The PDK used here is ASAP7 with modified .lib files: the timing, capacitance and power values were changed, while the .lef, .gds and wire RC files are unchanged. All results below are for the modified .lib, and differ from what the original PDK gives.

<file path="src/rtl/mem_rmw_ctrl.sv">
// MEM-stage access controller: word stores, sub-word read-modify-write stores with stall,
// lane-selected loads. Define MEM_ALIGN_EXC_EN to enable alignment/range exceptions.
module mem_rmw_ctrl #(
    parameter int DM_BYTES = 12288
) (
    input  logic        clk,
    input  logic        reset,
    input  logic [3:0]  mem_op,
    input  logic [31:0] addr,
    input  logic [31:0] store_data,
    input  logic [31:0] pc,
    input  logic        req,
    input  logic [31:0] dm_rdata,
    output logic [31:0] dm_addr,
    output logic [31:0] dm_wd,
    output logic        dm_we,
    output logic [31:0] dm_pc,
    output logic        stall,
    output logic [31:0] load_data,
    output logic        load_valid,
    output logic        exc_adel,
    output logic        exc_ades
);

    typedef enum logic [3:0] {
        OP_NONE = 4'd0, OP_LW, OP_LH, OP_LHU, OP_LB, OP_LBU, OP_SW, OP_SH, OP_SB
    } op_e;

    typedef enum logic {S_IDLE, S_MERGE} state_e;

    state_e      state, state_next;
    logic [31:0] merge_q;
    logic [31:0] merged;
    logic [31:0] load_ext;
    logic [7:0]  lane_b;
    logic [15:0] lane_h;
    logic        is_lw, is_lh, is_lhu, is_lb, is_lbu, is_sw, is_sh, is_sb;
    logic        is_load, is_sub, is_store, addr_err, in_idle;

    if (DM_BYTES < 4) begin : g_bad_size
        $error("DM_BYTES must be at least one word");
    end

    assign is_lw    = (mem_op == OP_LW);
    assign is_lh    = (mem_op == OP_LH);
    assign is_lhu   = (mem_op == OP_LHU);
    assign is_lb    = (mem_op == OP_LB);
    assign is_lbu   = (mem_op == OP_LBU);
    assign is_sw    = (mem_op == OP_SW);
    assign is_sh    = (mem_op == OP_SH);
    assign is_sb    = (mem_op == OP_SB);
    assign is_load  = is_lw | is_lh | is_lhu | is_lb | is_lbu;
    assign is_sub   = is_sh | is_sb;
    assign is_store = is_sw | is_sub;
    assign in_idle  = (state == S_IDLE);

`ifdef MEM_ALIGN_EXC_EN
    logic misaligned, out_of_range;
    assign misaligned   = ((is_lw | is_sw) && (addr[1:0] != 2'b00))
                        || ((is_lh | is_lhu | is_sh) && addr[0]);
    assign out_of_range = (addr >= 32'(DM_BYTES));
    assign addr_err     = (is_load | is_store) && (misaligned || out_of_range);
`else
    assign addr_err = 1'b0;
`endif

    assign dm_addr = {addr[31:2], 2'b00};
    assign dm_pc   = pc;
    assign lane_b  = dm_rdata[{addr[1:0], 3'b000} +: 8];
    assign lane_h  = dm_rdata[{addr[1], 4'b0000} +: 16];

    // Upstream holds mem_op/addr/store_data during the stall, so MERGE can reuse them.
    always_comb begin
        merged = merge_q;
        if (is_sb)
            merged[{addr[1:0], 3'b000} +: 8] = store_data[7:0];
        else if (is_sh)
            merged[{addr[1], 4'b0000} +: 16] = store_data[15:0];
    end

    always_comb begin
        case (mem_op)
            OP_LH:   load_ext = {{16{lane_h[15]}}, lane_h};
            OP_LHU:  load_ext = {16'h0000, lane_h};
            OP_LB:   load_ext = {{24{lane_b[7]}}, lane_b};
            OP_LBU:  load_ext = {24'h000000, lane_b};
            default: load_ext = dm_rdata;
        endcase
    end

    // NOTE: every output gets a default before the case, so no path can infer a latch.
    always_comb begin
        state_next = state;
        dm_we      = 1'b0;
        dm_wd      = store_data;
        stall      = 1'b0;
        case (state)
            S_IDLE: begin
                if (!addr_err && !req) begin
                    if (is_sw) begin
                        dm_we = 1'b1;
                    end else if (is_sub) begin
                        stall      = 1'b1;
                        state_next = S_MERGE;
                    end
                end
            end
            S_MERGE: begin
                dm_we      = !req;
                dm_wd      = merged;
                state_next = S_IDLE;
            end
            default: state_next = S_IDLE;
        endcase
    end

    // NOTE: sequential state uses non-blocking assignments so all registers update together.
    always_ff @(posedge clk or negedge reset) begin
        if (!reset) begin
            state      <= S_IDLE;
            merge_q    <= '0;
            load_data  <= '0;
            load_valid <= 1'b0;
        end else begin
            state      <= state_next;
            load_valid <= in_idle && is_load && !addr_err;
            if (in_idle && state_next == S_MERGE)
                merge_q <= dm_rdata;
            if (in_idle && is_load && !addr_err)
                load_data <= load_ext;
        end
    end

`ifdef MEM_ALIGN_EXC_EN
    always_ff @(posedge clk or negedge reset) begin
        if (!reset) begin
            exc_adel <= 1'b0;
            exc_ades <= 1'b0;
        end else begin
            exc_adel <= in_idle && is_load && addr_err;
            exc_ades <= in_idle && is_store && addr_err;
        end
    end
`else
    assign exc_adel = 1'b0;
    assign exc_ades = 1'b0;
`endif

endmodule

</file>
<file path="config.mk">
export PLATFORM = asap7
export DESIGN_NAME = mem_rmw_ctrl
export DESIGN_NICKNAME = d
export VERILOG_FILES = /design/src/rtl/mem_rmw_ctrl.sv
export SDC_FILE = /design/constraint.sdc
export NUM_CORES = 1
export LEC_CHECK = 0
export ABC_AREA = 1
export BC_NLDM_LIB_FILES = /design/modified/asap7sc7p5t_AO_RVT_FF_nldm_211120.lib /design/modified/asap7sc7p5t_INVBUF_RVT_FF_nldm_220122.lib /design/modified/asap7sc7p5t_OA_RVT_FF_nldm_211120.lib /design/modified/asap7sc7p5t_SIMPLE_RVT_FF_nldm_211120.lib /design/modified/asap7sc7p5t_SEQ_RVT_FF_nldm_220123.lib
export BUFFER_PORTS_ARGS = -buffer_cell BUFx2_ASAP7_75t_R
export CAP_MARGIN = 20
export CORE_MARGIN = 2
export CORE_UTILIZATION = 58
export CORNER = BC
export DETAILED_ROUTE_END_ITERATION = 8
export PLACE_DENSITY = 0.89
export SYNTH_ARGS = -nofsm -noshare
export SYNTH_HDL_FRONTEND = slang
export SYNTH_SLANG_ARGS = --single-unit
</file>
<file path="constraint.sdc">
# times in ps, capacitances in fF
create_clock -name clk -period 540 [get_ports clk]
set_input_delay 81 -clock clk [delete_from_list [all_inputs] [get_ports clk]]
set_output_delay 81 -clock clk [all_outputs]
set_load 1 [all_outputs]
</file>
<file path="asap7_excerpts/config.mk">
# Excerpt of asap7/config.mk
# A value set with ?= is a default, which the design's own settings replace.
export DONT_USE_CELLS          = *x1p*_ASAP7* *xp*_ASAP7*
export DONT_USE_CELLS          += SDF* ICG*
export PLACE_DENSITY ?= 0.60
export MIN_ROUTING_LAYER       ?= M2
export MIN_CLK_ROUTING_LAYER   ?= M4
export MAX_ROUTING_LAYER       ?= M7
</file>
<file path="asap7_excerpts/tech.lef">
# Excerpt of asap7/lef/asap7_tech_1x_201209.lef
LAYER M2
  TYPE ROUTING ;
  DIRECTION HORIZONTAL ;
  WIDTH 0.018 ;
  PITCH 0.045 0.036 ;
END M2
LAYER M3
  TYPE ROUTING ;
  DIRECTION VERTICAL ;
  PITCH 0.036 ;
  WIDTH 0.018 ;
END M3
LAYER M4
  TYPE ROUTING ;
  DIRECTION HORIZONTAL ;
  PITCH 0.048 ;
  WIDTH 0.024 ;
END M4
LAYER M5
  TYPE ROUTING ;
  DIRECTION VERTICAL ;
  PITCH 0.048 ;
  WIDTH 0.024 ;
END M5
LAYER M6
  TYPE ROUTING ;
  DIRECTION HORIZONTAL ;
  PITCH 0.064 ;
  WIDTH 0.032 ;
END M6
LAYER M7
  TYPE ROUTING ;
  DIRECTION VERTICAL ;
  PITCH 0.064 ;
  WIDTH 0.032 ;
  TYPE ROUTING ;
  DIRECTION VERTICAL ;
END M7
# Excerpt of asap7/lef/asap7sc7p5t_28_R_1x_220121a.lef
SITE asap7sc7p5t
  CLASS CORE ;
  SIZE 0.054 BY 0.270 ;
END asap7sc7p5t
</file>
<file path="asap7_excerpts/setRC.tcl">
# Excerpt of asap7/setRC.tcl
# Resistance in kohm and capacitance in fF, per um of wire. Final timing uses extracted values instead.
set_layer_rc -layer M2 -resistance 4.62311E-02 -capacitance 1.84542E-01
set_layer_rc -layer M3 -resistance 3.63251E-02 -capacitance 1.53955E-01
set_layer_rc -layer M4 -resistance 2.03083E-02 -capacitance 1.89434E-01
set_layer_rc -layer M5 -resistance 1.93005E-02 -capacitance 1.71593E-01
set_layer_rc -layer M6 -resistance 1.18619E-02 -capacitance 1.76146E-01
set_layer_rc -layer M7 -resistance 1.25311E-02 -capacitance 1.47030E-01
set_wire_rc -signal -resistance 3.23151E-02 -capacitance 1.73323E-01
set_wire_rc -clock -resistance 5.13971E-02 -capacitance 1.44549E-01
</file>
<file path="asap7_excerpts/modified/cells.lib">
/* Modified .lib (not the original ASAP7 values) */
/* Excerpt of the modified library that the flow read. It holds, for a selection of cell families,
   the type with the most total area after synthesis (run 1). It also covers part of the worst setup
   path after layout (run 1). Delay tables are given for some arcs of that path, cut to the rows and
   columns near its slews and loads. The other tables are samples, cut to their first index points.
   Units and nominal conditions, the same in each file, are given once. Everything else is left out.
   */
/* /design/modified/asap7sc7p5t_AO_RVT_FF_nldm_211120.lib (modified) */
library (asap7sc7p5t_AO_RVT_FF_nldm_211120) {
  delay_model : table_lookup;
  capacitive_load_unit (1,ff);
  leakage_power_unit : "1pW";
  time_unit : "1ps";
  voltage_unit : "1V";
  nom_voltage : 0.77;
  lu_table_template (delay_template_7x7_x1) {
    variable_1 : input_net_transition;
    variable_2 : total_output_net_capacitance;
  }
  power_lut_template (power_template_7x7_x1) {
    variable_1 : input_transition_time;
    variable_2 : total_output_net_capacitance;
  }
  cell (AOI21x1_ASAP7_75t_R) {
    area : 0.11664;
    leakage_power () {
      value : 128.46;
    }
    pin (Y) {
      direction : output;
      function : "(!A1 * !B) + (!A2 * !B)";
      max_capacitance : 23.04;
      timing () {
        related_pin : "A1";
        timing_sense : negative_unate;
        timing_type : combinational;
        cell_fall (delay_template_7x7_x1) {
          index_1 ("40, 80, 160");
          index_2 ("11.52, 23.04");
          values ( \
            "44.5465, 70.9898", \
            "57.1905, 85.4092", \
            "73.5571, 110.043" \
          );
        }
      }
      internal_power () {
        related_pin : "B";
        when : "(!A1 * !A2)";
        rise_power (power_template_7x7_x1) {
          index_1 ("5, 10");
          index_2 ("0.36, 0.72, 1.44");
          values ( \
            "0.539168, 0.547106, 0.555356", \
            "0.530094, 0.534498, 0.542267" \
          );
        }
      }
    }
    pin (A1) {
      direction : input;
      capacitance : 0.979434;
    }
    pin (A2) {
      direction : input;
      capacitance : 0.860918;
    }
    pin (B) {
      direction : input;
      capacitance : 0.98088;
    }
  }
}
/* /design/modified/asap7sc7p5t_INVBUF_RVT_FF_nldm_220122.lib (modified) */
library (asap7sc7p5t_INVBUF_RVT_FF_nldm_211120) {
  lu_table_template (delay_template_7x7_x1) {
    variable_1 : input_net_transition;
    variable_2 : total_output_net_capacitance;
  }
  cell (BUFx2_ASAP7_75t_R) {
    area : 0.0729;
    leakage_power () {
      value : 156.561;
    }
    pin (Y) {
      direction : output;
      function : "A";
      max_capacitance : 92.16;
      timing () {
        related_pin : "A";
        timing_sense : positive_unate;
        timing_type : combinational;
        cell_rise (delay_template_7x7_x1) {
          index_1 ("5, 10");
          index_2 ("1.44, 2.88");
          values ( \
            "15.5279, 18.3264", \
            "17.3938, 20.1851" \
          );
        }
        cell_fall (delay_template_7x7_x1) {
          index_1 ("5, 10");
          index_2 ("11.52, 23.04");
          values ( \
            "31.8992, 48.1843", \
            "33.8452, 50.1482" \
          );
        }
      }
    }
    pin (A) {
      direction : input;
      capacitance : 0.461634;
    }
  }
  cell (INVx1_ASAP7_75t_R) {
    area : 0.04374;
    leakage_power () {
      value : 45.3365;
    }
    pin (Y) {
      direction : output;
      function : "!A";
      max_capacitance : 46.08;
      timing () {
        related_pin : "A";
        timing_sense : negative_unate;
        timing_type : combinational;
        cell_rise (delay_template_7x7_x1) {
          index_1 ("80, 160");
          index_2 ("5.76, 11.52, 23.04, 46.08");
          values ( \
            "66.3373, 96.1065, 144.838, 241.316", \
            "89.9984, 129.761, 189.362, 288.027" \
          );
        }
      }
    }
    pin (A) {
      direction : input;
      capacitance : 0.772599;
    }
  }
}
/* /design/modified/asap7sc7p5t_OA_RVT_FF_nldm_211120.lib (modified) */
library (asap7sc7p5t_OA_RVT_FF_nldm_211120) {
  lu_table_template (delay_template_7x7_x1) {
    variable_1 : input_net_transition;
    variable_2 : total_output_net_capacitance;
  }
  cell (OAI21x1_ASAP7_75t_R) {
    area : 0.11664;
    leakage_power () {
      value : 161.171;
    }
    pin (Y) {
      direction : output;
      function : "(!A1 * !A2) + (!B)";
      max_capacitance : 46.08;
      timing () {
        related_pin : "A1";
        timing_sense : negative_unate;
        timing_type : combinational;
        cell_rise (delay_template_7x7_x1) {
          index_1 ("5, 10");
          index_2 ("0.72, 1.44, 2.88");
          values ( \
            "8.46275, 10.5894, 14.7042", \
            "10.1338, 12.2271, 16.3544" \
          );
        }
      }
    }
    pin (A1) {
      direction : input;
      capacitance : 1.07811;
    }
    pin (A2) {
      direction : input;
      capacitance : 0.93866;
    }
    pin (B) {
      direction : input;
      capacitance : 1.19963;
    }
  }
}
/* /design/modified/asap7sc7p5t_SIMPLE_RVT_FF_nldm_211120.lib (modified) */
library (asap7sc7p5t_SIMPLE_RVT_FF_nldm_250407) {
  lu_table_template (delay_template_7x7) {
    variable_1 : input_net_transition;
    variable_2 : total_output_net_capacitance;
  }
  power_lut_template (power_template_7x7) {
    variable_1 : input_transition_time;
    variable_2 : total_output_net_capacitance;
  }
  cell (AND2x2_ASAP7_75t_R) {
    area : 0.08748;
    cell_leakage_power : 120.634;
    leakage_power () {
      value : 120.634;
    }
    pin (Y) {
      direction : output;
      function : "(A * B)";
      max_capacitance : 92.16;
    }
    pin (A) {
      direction : input;
      capacitance : 0.62208;
    }
    pin (B) {
      direction : input;
      capacitance : 0.634712;
    }
  }
  cell (AND3x4_ASAP7_75t_R) {
    area : 0.20412;
    pin (Y) {
      direction : output;
      function : "(A * B * C)";
      max_capacitance : 184.32;
      timing () {
        related_pin : "A";
        timing_sense : positive_unate;
        timing_type : combinational;
        cell_fall (delay_template_7x7) {
          index_1 ("80, 160, 320");
          index_2 ("2.88, 5.76, 11.52");
          values ( \
            "32.569, 35.1074, 39.1516", \
            "42.9789, 45.8092, 50.2055", \
            "58.2949, 61.4679, 66.3483" \
          );
        }
      }
    }
    pin (A) {
      direction : input;
      capacitance : 1.19379;
    }
    pin (B) {
      direction : input;
      capacitance : 1.14478;
    }
    pin (C) {
      direction : input;
      capacitance : 1.18381;
    }
  }
  cell (NAND2x1_ASAP7_75t_R) {
    area : 0.08748;
    cell_leakage_power : 138.013;
    leakage_power () {
      value : 138.013;
    }
    pin (Y) {
      direction : output;
      function : "(!A) + (!B)";
      max_capacitance : 46.08;
      timing () {
        related_pin : "A";
        timing_sense : negative_unate;
        timing_type : combinational;
        cell_rise (delay_template_7x7) {
          index_1 ("5, 10, 20");
          index_2 ("0.72, 1.44, 2.88");
          values ( \
            "11.3998, 14.3431, 20.0645", \
            "13.8092, 16.7701, 22.5304", \
            "18.0726, 21.5956, 27.5831" \
          );
        }
      }
    }
    pin (A) {
      direction : input;
      capacitance : 0.852394;
    }
    pin (B) {
      direction : input;
      capacitance : 0.853634;
    }
  }
  cell (NOR2x1_ASAP7_75t_R) {
    area : 0.08748;
    cell_leakage_power : 96.3331;
    leakage_power () {
      value : 96.3331;
    }
    pin (Y) {
      direction : output;
      function : "(!A * !B)";
      max_capacitance : 46.08;
      internal_power () {
        related_pin : "B";
        rise_power (power_template_7x7) {
          index_1 ("5, 10");
          index_2 ("0.72, 1.44");
          values ( \
            "0.821716, 0.840705", \
            "0.800602, 0.816351" \
          );
        }
      }
    }
    pin (A) {
      direction : input;
      capacitance : 0.980496;
    }
    pin (B) {
      direction : input;
      capacitance : 0.993771;
    }
  }
  cell (NOR2x2_ASAP7_75t_R) {
    area : 0.1458;
    pin (Y) {
      direction : output;
      function : "(!A * !B)";
      max_capacitance : 92.16;
      timing () {
        related_pin : "B";
        timing_sense : negative_unate;
        timing_type : combinational;
        cell_rise (delay_template_7x7) {
          index_1 ("5, 10");
          index_2 ("1.44, 2.88");
          values ( \
            "5.96836, 7.90812", \
            "7.33074, 9.38792" \
          );
        }
      }
    }
    pin (A) {
      direction : input;
      capacitance : 1.89748;
    }
    pin (B) {
      direction : input;
      capacitance : 2.00392;
    }
  }
  cell (TIEHIx1_ASAP7_75t_R) {
    area : 0.04374;
    cell_leakage_power : 1.89401;
    leakage_power () {
      value : 1.89401;
    }
    pin (H) {
      direction : output;
      function : "1";
    }
  }
}
/* /design/modified/asap7sc7p5t_SEQ_RVT_FF_nldm_220123.lib (modified) */
library (asap7sc7p5t_SEQ_RVT_FF_nldm_220123) {
  lu_table_template (delay_template_7x7) {
    variable_1 : input_net_transition;
    variable_2 : total_output_net_capacitance;
  }
  power_lut_template (passive_power_template_7x1) {
    variable_1 : input_transition_time;
  }
  cell (DFFASRHQNx1_ASAP7_75t_R) {
    area : 0.37908;
    leakage_power () {
      value : 449.984;
    }
    pin (QN) {
      direction : output;
      function : "IQN";
      max_capacitance : 46.08;
      timing () {
        related_pin : "CLK";
        timing_sense : non_unate;
        timing_type : rising_edge;
        cell_rise (delay_template_7x7) {
          index_1 ("5, 10, 20");
          index_2 ("0.72, 1.44, 2.88");
          values ( \
            "51.7215, 56.6661, 64.8276", \
            "53.8426, 58.8014, 66.9668", \
            "57.6335, 62.5929, 70.7575" \
          );
        }
      }
    }
    pin (CLK) {
      direction : input;
      capacitance : 0.49812;
      internal_power () {
        when : "(!D * !RESETN * !SETN * !QN)";
        rise_power (passive_power_template_7x1) {
          index_1 ("5, 10, 20");
          values ( \
            "0.61548, 0.606574, 0.597948" \
          );
        }
      }
    }
    pin (D) {
      direction : input;
      capacitance : 0.617195;
    }
    pin (RESETN) {
      direction : input;
      capacitance : 0.79488;
    }
    pin (SETN) {
      direction : input;
      capacitance : 1.15282;
    }
    ff (IQN,IQNN) {
      clear : "!SETN";
      clocked_on : "CLK";
      next_state : "!D";
      preset : "!RESETN";
    }
  }
}
</file>
Results with the modified .lib:
# After elaboration in Yosys (flattened, before gate mapping)
# Index checks and enable logic that the tools add are counted.
# totals
output_inout_bits	133
register_bits	66
in_bits	135
# classes
mux	14
reduce_logical	3
n_shift	6
eq_ne	8
add_sub_neg	2
n_bitwise	6
# ops
op	n
$pmux W32 S4	1
$mux W32	3
$bwmux W32	2
$shift A16 B7 Y32 const A	1
$shift A8 B7 Y32 const A	1
$shiftx A16 B7 Y32	1
$shiftx A32 B6 Y16	1
$shiftx A32 B6 Y8	1
$shiftx A8 B7 Y32	1
$eq A4 B3 Y1 const B	4
$neg A5 Y7	2
$eq A4 B2 Y1 const B	2
$mux W1	6
$or A1 B1 Y1	5
$eq A4 B1 Y1 const B	1
$eq A4 B4 Y1 const B	1
$pmux W1 S2	2
$logic_and A1 B1 Y1	2
$logic_not A1 Y1	1
$not A1 Y1	1

# Depth between registers and ports, before layout
# Gate-level depths: netlist (run 1).
# depth
ltp_word	7
depth_mapped	9

# Least setup slack after synthesis (run 1)
# No wires, ideal clock.
# synth_path
path_type	input -> output
startpoint	input port mem_op[1]
endpoint	output port dm_wd[6]
t_arrival_ps	231.2
path_buffers	3
cell_stages	9
setup_slack_ps	227.8
path_cell_list	BUFx6f NOR2x2 INVx2 NOR2x2 BUFx12f NAND2x2 BUFx6f AND3x4 NOR2x2
# synth_via
elab_chain_cells	4
# synth_rtl
element	line	rtl
from (decl)	8	input logic [3:0] mem_op,
$eq A4 B3 Y1	50	assign is_sh = (mem_op == OP_SH);
$mux W32	77	else if (is_sh)
$mux W32 (*)	75	if (is_sb)
$mux W32 (*)	97	case (state)
to (decl)	15	output logic [31:0] dm_wd,
# Mark *: on every way between the ends. The rest lies on a longest branch, timed or not.

# Worst setup path in the final report (run 1)
# layout_path
startpoint	input port addr[1]
endpoint	output port dm_wd[7]
# layout_via
elab_chain_cells	6
# layout_rtl
element	line	rtl
from (decl)	9	input logic [31:0] addr,
$neg A5 Y7	78	merged[{addr[1], 4'b0000} +: 16] = store_data[15:0];
$shiftx A16 B7 Y32 / $shift A16 B7 Y32 (equally long branches)	78	
$bwmux W32	78	
$mux W32	77	
$mux W32 (*)	75	
$mux W32 (*)	97	
# Marked as above.

# Cells and area after synthesis (run 1), for the excerpt's cell types
# synth_cells_by_type
lib_cell	n	total_area_um2
DFFASRHQNx1	66	25.019
NOR2x1	259	22.657
AOI21x1	111	12.947
AND2x2	85	7.436
OAI21x1	63	7.348
BUFx2	98	7.144
INVx1	111	4.855
NAND2x1	29	2.537
NOR2x2	13	1.895
AND3x4	2	0.408
TIEHIx1	1	0.044
other types (13)	118	14.143
all cells	956	106.434

# Slew, load and delay along the final worst setup path (run 1)
# With extracted wires. A load is pins plus wire; the timer also models wire resistance, so a delay can differ from the table's value at that load.
# layout_launch
path_type	input -> output
input_arrival_ps	81.0
# layout_path_arcs
lib_cell	pins	edges	wire_delay_in_ps	input_slew_ps	fanout	load_cap_fF	arc_delay_ps	out_arrival_ps
BUFx2	A -> Y	fall -> fall	0.1	0.2	20	22.12	37.1	118.1
INVx1	A -> Y	fall -> rise	12.1	86.5	13	13.68	106.0	236.3
AOI21x1	A1 -> Y	rise -> fall	0.9	158.3	16	15.46	84.8	321.9
AND3x4	A -> Y	fall -> fall	0.7	122.1	1	2.04	37.2	359.8
NOR2x2	B -> Y	fall -> rise	0.1	9.9	1	0.55	6.0	366.0
BUFx2	A -> Y	rise -> rise	0.0	9.3	1	1.31	16.8	382.8
# layout_capture
t_arrival_ps	383.0
required_time_ps	459.0
setup_slack_ps	76.0

Results with the modified .lib:
==> results.toml, run 1 <==
[global_route]
grt_pass1_wl_um = 3848
grt_pass1_vias = 7237
overflow = 0
grt_max_degree = 41
track_usage_pct = 9.862

[sta]
fin_crit_sh_pct = 85.93
setup_violations = 0
worst_slew_pin_slew_ps = 158.7
hold_slack_ps = 27.24
drv_slew = 0
hold_viol = 0
fin_ws_ps = 75.97
fin_skew_ps = 2.589
min_period_ps = 464.0
slew_headroom_pct = 50.41
rsz0062_at_grt = "no"
max_freq_mhz = 2155
finalSetupTns_ps = 0

[clock_tree]
path_clk_slew_ps = 22
clock_path_buffers = 2
cts_resized = 0
hold_buffers = 0
root_buffer = "BUFx4"
cts_sinks = 66
cts-htree-levels = 3
numCtsBuffers = 9
cts_setup_buffers = 0
cts_tree = "built"
worstSkewPairLatency_ps = 57

[logic_synthesis]
ys_ff_latch = 66
synth_top_area_share_pct = 23.51
synth-adder-area-share_pct = 0
synth_common_cells = "259 x NOR2x1, 111 x AOI21x1, 111 x INVx1"
yosysSeqAreaShare_pct = 23.51
syn_avg_cell_area_sq_um = 0.1113
synthesis.area_sq_um = 106.4
synth_area_leaders = "DFFASRHQNx1 24%, NOR2x1 21%, AOI21x1 12%"
synth.most_common_cell = "NOR2x1"
synth.distinct_cells = 24
synth-compound-area-share_pct = 20.92
yosys_warnings = 1
synthSimpleGateAreaFrac_pct = 40.08
postSynthCellCount = 956
synth_area_leader_cell = "DFFASRHQNx1"
synth_comb_area_leader = "simple AND/OR/NAND/NOR gates"
yosys_most_used_dff = "DFFASRHQNx1"
synth_xor_area_share_pct = 0
synthArstFlopShare_pct = 100.0

[die]
die_height_um = 17.55
core_area_sq_um = 177.9
start_util_pct = 59.83
die_w_um = 17.55
rows = 49
io_pins = 268
die-area_sq_um = 307.9

[worst_setup_path]
setup.worst_path.start_class = "input pin"
slowest_delay_ps = 106
crit_path_end_kind = "output pin"
critPathBufInv = 3
path_delay_family = "buffers and inverters"
cpMaxStageDelayCell = "INVx1"
path_cells = "BUFx2 > INVx1 > AOI21x1 > AND3x4 > NOR2x2 > BUFx2"
worstPathArrival_ps = 383
cp.required_ps = 459
worstSetupPathType = "in -> out"
critPathMaxFanout = 20
cp_common_cell = "BUFx2"

[finish]
fill_cells = 993
drive_gt1_share_pct = 27.05
syn_to_final_growth_pct = 8.329
n_antenna_cell = 0
fin_nets = 1191
utilization_pct = 64.81

[drt]
m2_length_um = 800
top_layer = "M6"
drt_pass1_iterations = 4
wl_per_cell_um = 2.161
wl_m3_um = 1179
dr.first_iter.drc_count = 122
vias = 7801
drc = 0
dr_wl_m4_um = 381
postRouteAntennaNets = 0
drt-total-wl_um = 2505
viasPerCell = 6.731

[worst_hold_path]
hold_path.class = "in -> async"

[place]
dp_hpwl_um = 1989
port-buffer-count = 139
globalplace.congestion = 0.5949
dpl_worst_slack_ps = 87.12

[power_and_ir_drop]
power_w = 0.001001
p_leak_nw = 113.3
powerDensity_mw_per_mm2 = 8685
ir_drop_mv = 2.394

[status]
status = "complete, no violations"

[run]
cap_violations = 0
## per-layer routing
metal  vias up  GRT usage, %
M7           -             0
M6           0        0.2421
M1        3009             -
M5          28         3.401
M4         193         4.520
M3         548         19.20
M2        4023         20.99
## state kept, by name, summed over array words and instances (netlist names)
name	flops
merge_q	32
state	1
load_valid	1
load_data	32
## metrics by stage
stage	cell area, sq um	cells
final	115.3	1159
after floorplan	109.4	1024
after detailed placement	112.8	1143
after global placement	112.3	1141
after CTS	115.3	1159
after global routing	115.3	1159
## final cells by class
class | instances | area [sq um] | share of cell area (%)
Clock buffer | 13 | 2.202 | 1.909
Clock inverter | 3 | 0.3062 | 0.2656
Inverter | 116 | 5.190 | 4.502
Multi-Input combinational cell | 641 | 64.92 | 56.31
Sequential cell | 66 | 25.02 | 21.70
Tap cell | 98 | 2.858 | 2.478
Tie cell | 70 | 3.062 | 2.656
Timing Repair Buffer | 152 | 11.74 | 10.18
## worst reg2reg max path, stage by stage (launching register included)
cell	delay [ps]
DFFASRHQNx1	68
INVx2	70
NOR2x1	21
OA21x2	52
BUFx6f	49
AND2x2	42
NOR2x1	7
## where the power goes
| group | total, W | internal (W) | switching [W] |
|---|---|---|---|
| Combinational | 0.000364 | 0.000184 | 0.000180 |
| Clock | 0.000201 | 0.000123 | 0.0000783 |
| Sequential | 0.000436 | 0.000407 | 0.0000294 |
## cell families after synthesis
logic type             after synthesis
AOI/OAI and AO/OA                  195
buffers and inverters              247
DFF                                 66
other                                2
and+or+nand+nor                    446
## final timing paths
check | slack, ps | depth (start not counted) | startpoint | end
max | 76 | 6 | addr[1] | dm_wd[7]
max in group asynchronous | 410 | 2 | reset | load_data[30]
min in group clk | 51 | 4 | dm_rdata[12] | merge_q[12]
min reg2reg | 66 | 3 | load_data[28] | load_data[28]
min | 27 | 1 | reset | load_data[8]
max reg2reg | 213 | 6 | state | merge_q[31]
## placed cells by master, fill, tap and decap left out, drive strengths merged
cell,Yosys,layout
DFFASRHQN,66,66
AND2,85,85
OAI21,63,63
NAND2,33,33
NOR2,272,272
TIELO,1,4
NOR3,32,32
BUF,131,165
OA21,9,9
AND3,18,18
TIEHI,1,66
INV,116,119
AOI21,111,111
AND4,6,6
AO21,12,12
(Power assumes the default switching activity.)
==> run 2: changes to the inputs <==
- REMOVE_ABC_BUFFERS: not set -> 1
Results with the modified .lib:
==> run 2 against run 1 <==
Clock skew increased by 0.99 ps. Sequential share of layout area increased by 0.12 points. Global-route usage increased by 1.0 points. Via count increased by 2.3%. Largest power group unchanged. Critical path type unchanged. Cell count about the same.
==> results.toml, run 2 (synthesized netlist as in run 1, its figures left out) <==
[finish]
top_regs = "load_data (32), merge_q (32)"
fin_nets = 1192
fill_cells = 969
stdcell_area_sq_um = 114.7
mostFrequentLayoutCells = "259 x NOR2x1, 139 x BUFx2, 111 x AOI21x1, 110 x INVx1, 85 x AND2x2"
final_common_cell = "NOR2x1"
n_antenna_cell = 0
syn_to_final_growth_pct = 7.753
drive_gt1_share_pct = 27.12

[sta]
rsz0062_at_grt = "no"
hold_viol = 0
fin_crit_sh_pct = 78.89
setup_violations = 0
drv_slew = 0
slew_headroom_pct = 35.28
worst_slew_pin_slew_ps = 207.1
min_period_ps = 426.0
fin_skew_ps = 3.578
max_freq_mhz = 2347
hold_slack_ps = 37.36

[die]
die_height_um = 17.55
die_w_um = 17.55
core_area_sq_um = 177.9
rows = 49
io_pins = 268
start_util_pct = 59.83
die-area_sq_um = 307.9

[drt]
vias = 7979
wl_per_cell_um = 2.395
dr.first_iter.drc_count = 165
viasPerCell = 6.878
drc = 0
postRouteAntennaNets = 0
drt_pass1_iterations = 4
drt-total-wl_um = 2778

[worst_setup_path]
reg2reg_depth = 6
cp.required_ps = 459
r2r_setup_slack_ps = 205
reg2reg_from = "state"
critPathMaxFanout = 19
setup.worst_path.start_class = "input pin"
crit_path_end = "dm_wd[21]"
worstSetupPathType = "in -> out"
r2r-end = "load_data[3]"
crit_path_end_kind = "output pin"
startpoint = "addr[0]"
worstPathArrival_ps = 345

[global_route]
track_usage_pct = 10.86
overflow = 0
grt_max_degree = 50
grt_pass1_vias = 7287
grt_pass1_wl_um = 4149

[clock_tree]
cts_setup_buffers = 0
cts-htree-levels = 3
path_clk_slew_ps = 19
numCtsBuffers = 9
worstSkewPairLatency_ps = 57
cts_tree = "built"
cts_resized = 0
clock_path_buffers = 2
hold_buffers = 0
cts_sinks = 66
root_buffer = "BUFx4"

[power_and_ir_drop]
p_leak_nw = 112.2
ir_drop_mv = 2.118
powerDensity_mw_per_mm2 = 8441

[status]
status = "complete, no violations"

[place]
globalplace.congestion = 0.5905
port-buffer-count = 139
dpl_cell_area_sq_um = 112.7
dp_hpwl_um = 2223

[run]
cap_violations = 0

[worst_hold_path]
hold_path.class = "in -> async"
run 2: changes by cell type in the layout (fill, tap and decap cells not counted), sizes merged:
cell and delta:
INV -3, BUF +4
run 2: how the worst min path moves through the flow:
stage             startpoint            end  slack, ps  cells after the start
2_1_floorplan          reset   load_data[0]         57                      0
5_1_grt                reset  load_data[10]         40                      1
6_report               reset     load_valid         37                      1
3_3_place_gp   load_data[21]  load_data[21]         65                      3
4_1_cts                reset     load_valid         49                      1
3_5_place_dp    load_data[5]   load_data[5]         65                      3
run 2: cell type report:
type / instances / area, sq um / area share (%)
multi-input cells: 641 / 64.92 / 56.61
flip-flops and latches: 66 / 25.02 / 21.82
repair buffers: 153 / 11.59 / 10.11
inverters: 116 / 5.205 / 4.539
tie cells: 70 / 3.062 / 2.670
well taps: 98 / 2.858 / 2.492
clock buffers: 16 / 2.027 / 1.767
run 2: layer usage:
metal  wire length, um  up-vias  track usage [%]
M1                   -     3011                -
M2                 919     4111            23.00
M3                1105      596            18.06
M4                 450      171            6.262
M5                 176       82            3.770
M6                 125        8            4.801
M7                   0        -                0
run 2: worst max-delay path: stages:
cell and delay [ps]:
BUFx2 39, INVx2 51, NAND2x1 98, AND2x2 25, OAI21x1 8, OAI21x1 12
BUFx2 19
run 2: metrics by stage:
step / cells / power (W) / setup slack, ps / TNS, ps / utilization (%)
floorplan: 893 / 0.0007336 / -250.5 / -11273 / -
global placement: 1143 / 0.0008044 / 128.3 / 0 / 63.18
detailed placement: 1144 / 0.0008092 / 121.2 / 0 / 63.33
CTS: 1160 / 0.0009695 / 121.0 / 0 / 64.47
global route: 1160 / 0.0009955 / 105.7 / 0 / 64.47
finish: 1160 / 0.0009681 / 114.0 / 0 / 64.47
run 2: where the power goes:
group          internal [W]  switching, W  total (W)  leakage [nW]
Sequential         0.000408     0.0000289   0.000437          18.8
Combinational      0.000183      0.000181   0.000364          90.3
Clock              0.000100     0.0000669   0.000167          3.03
Total              0.000691      0.000277   0.000968           112
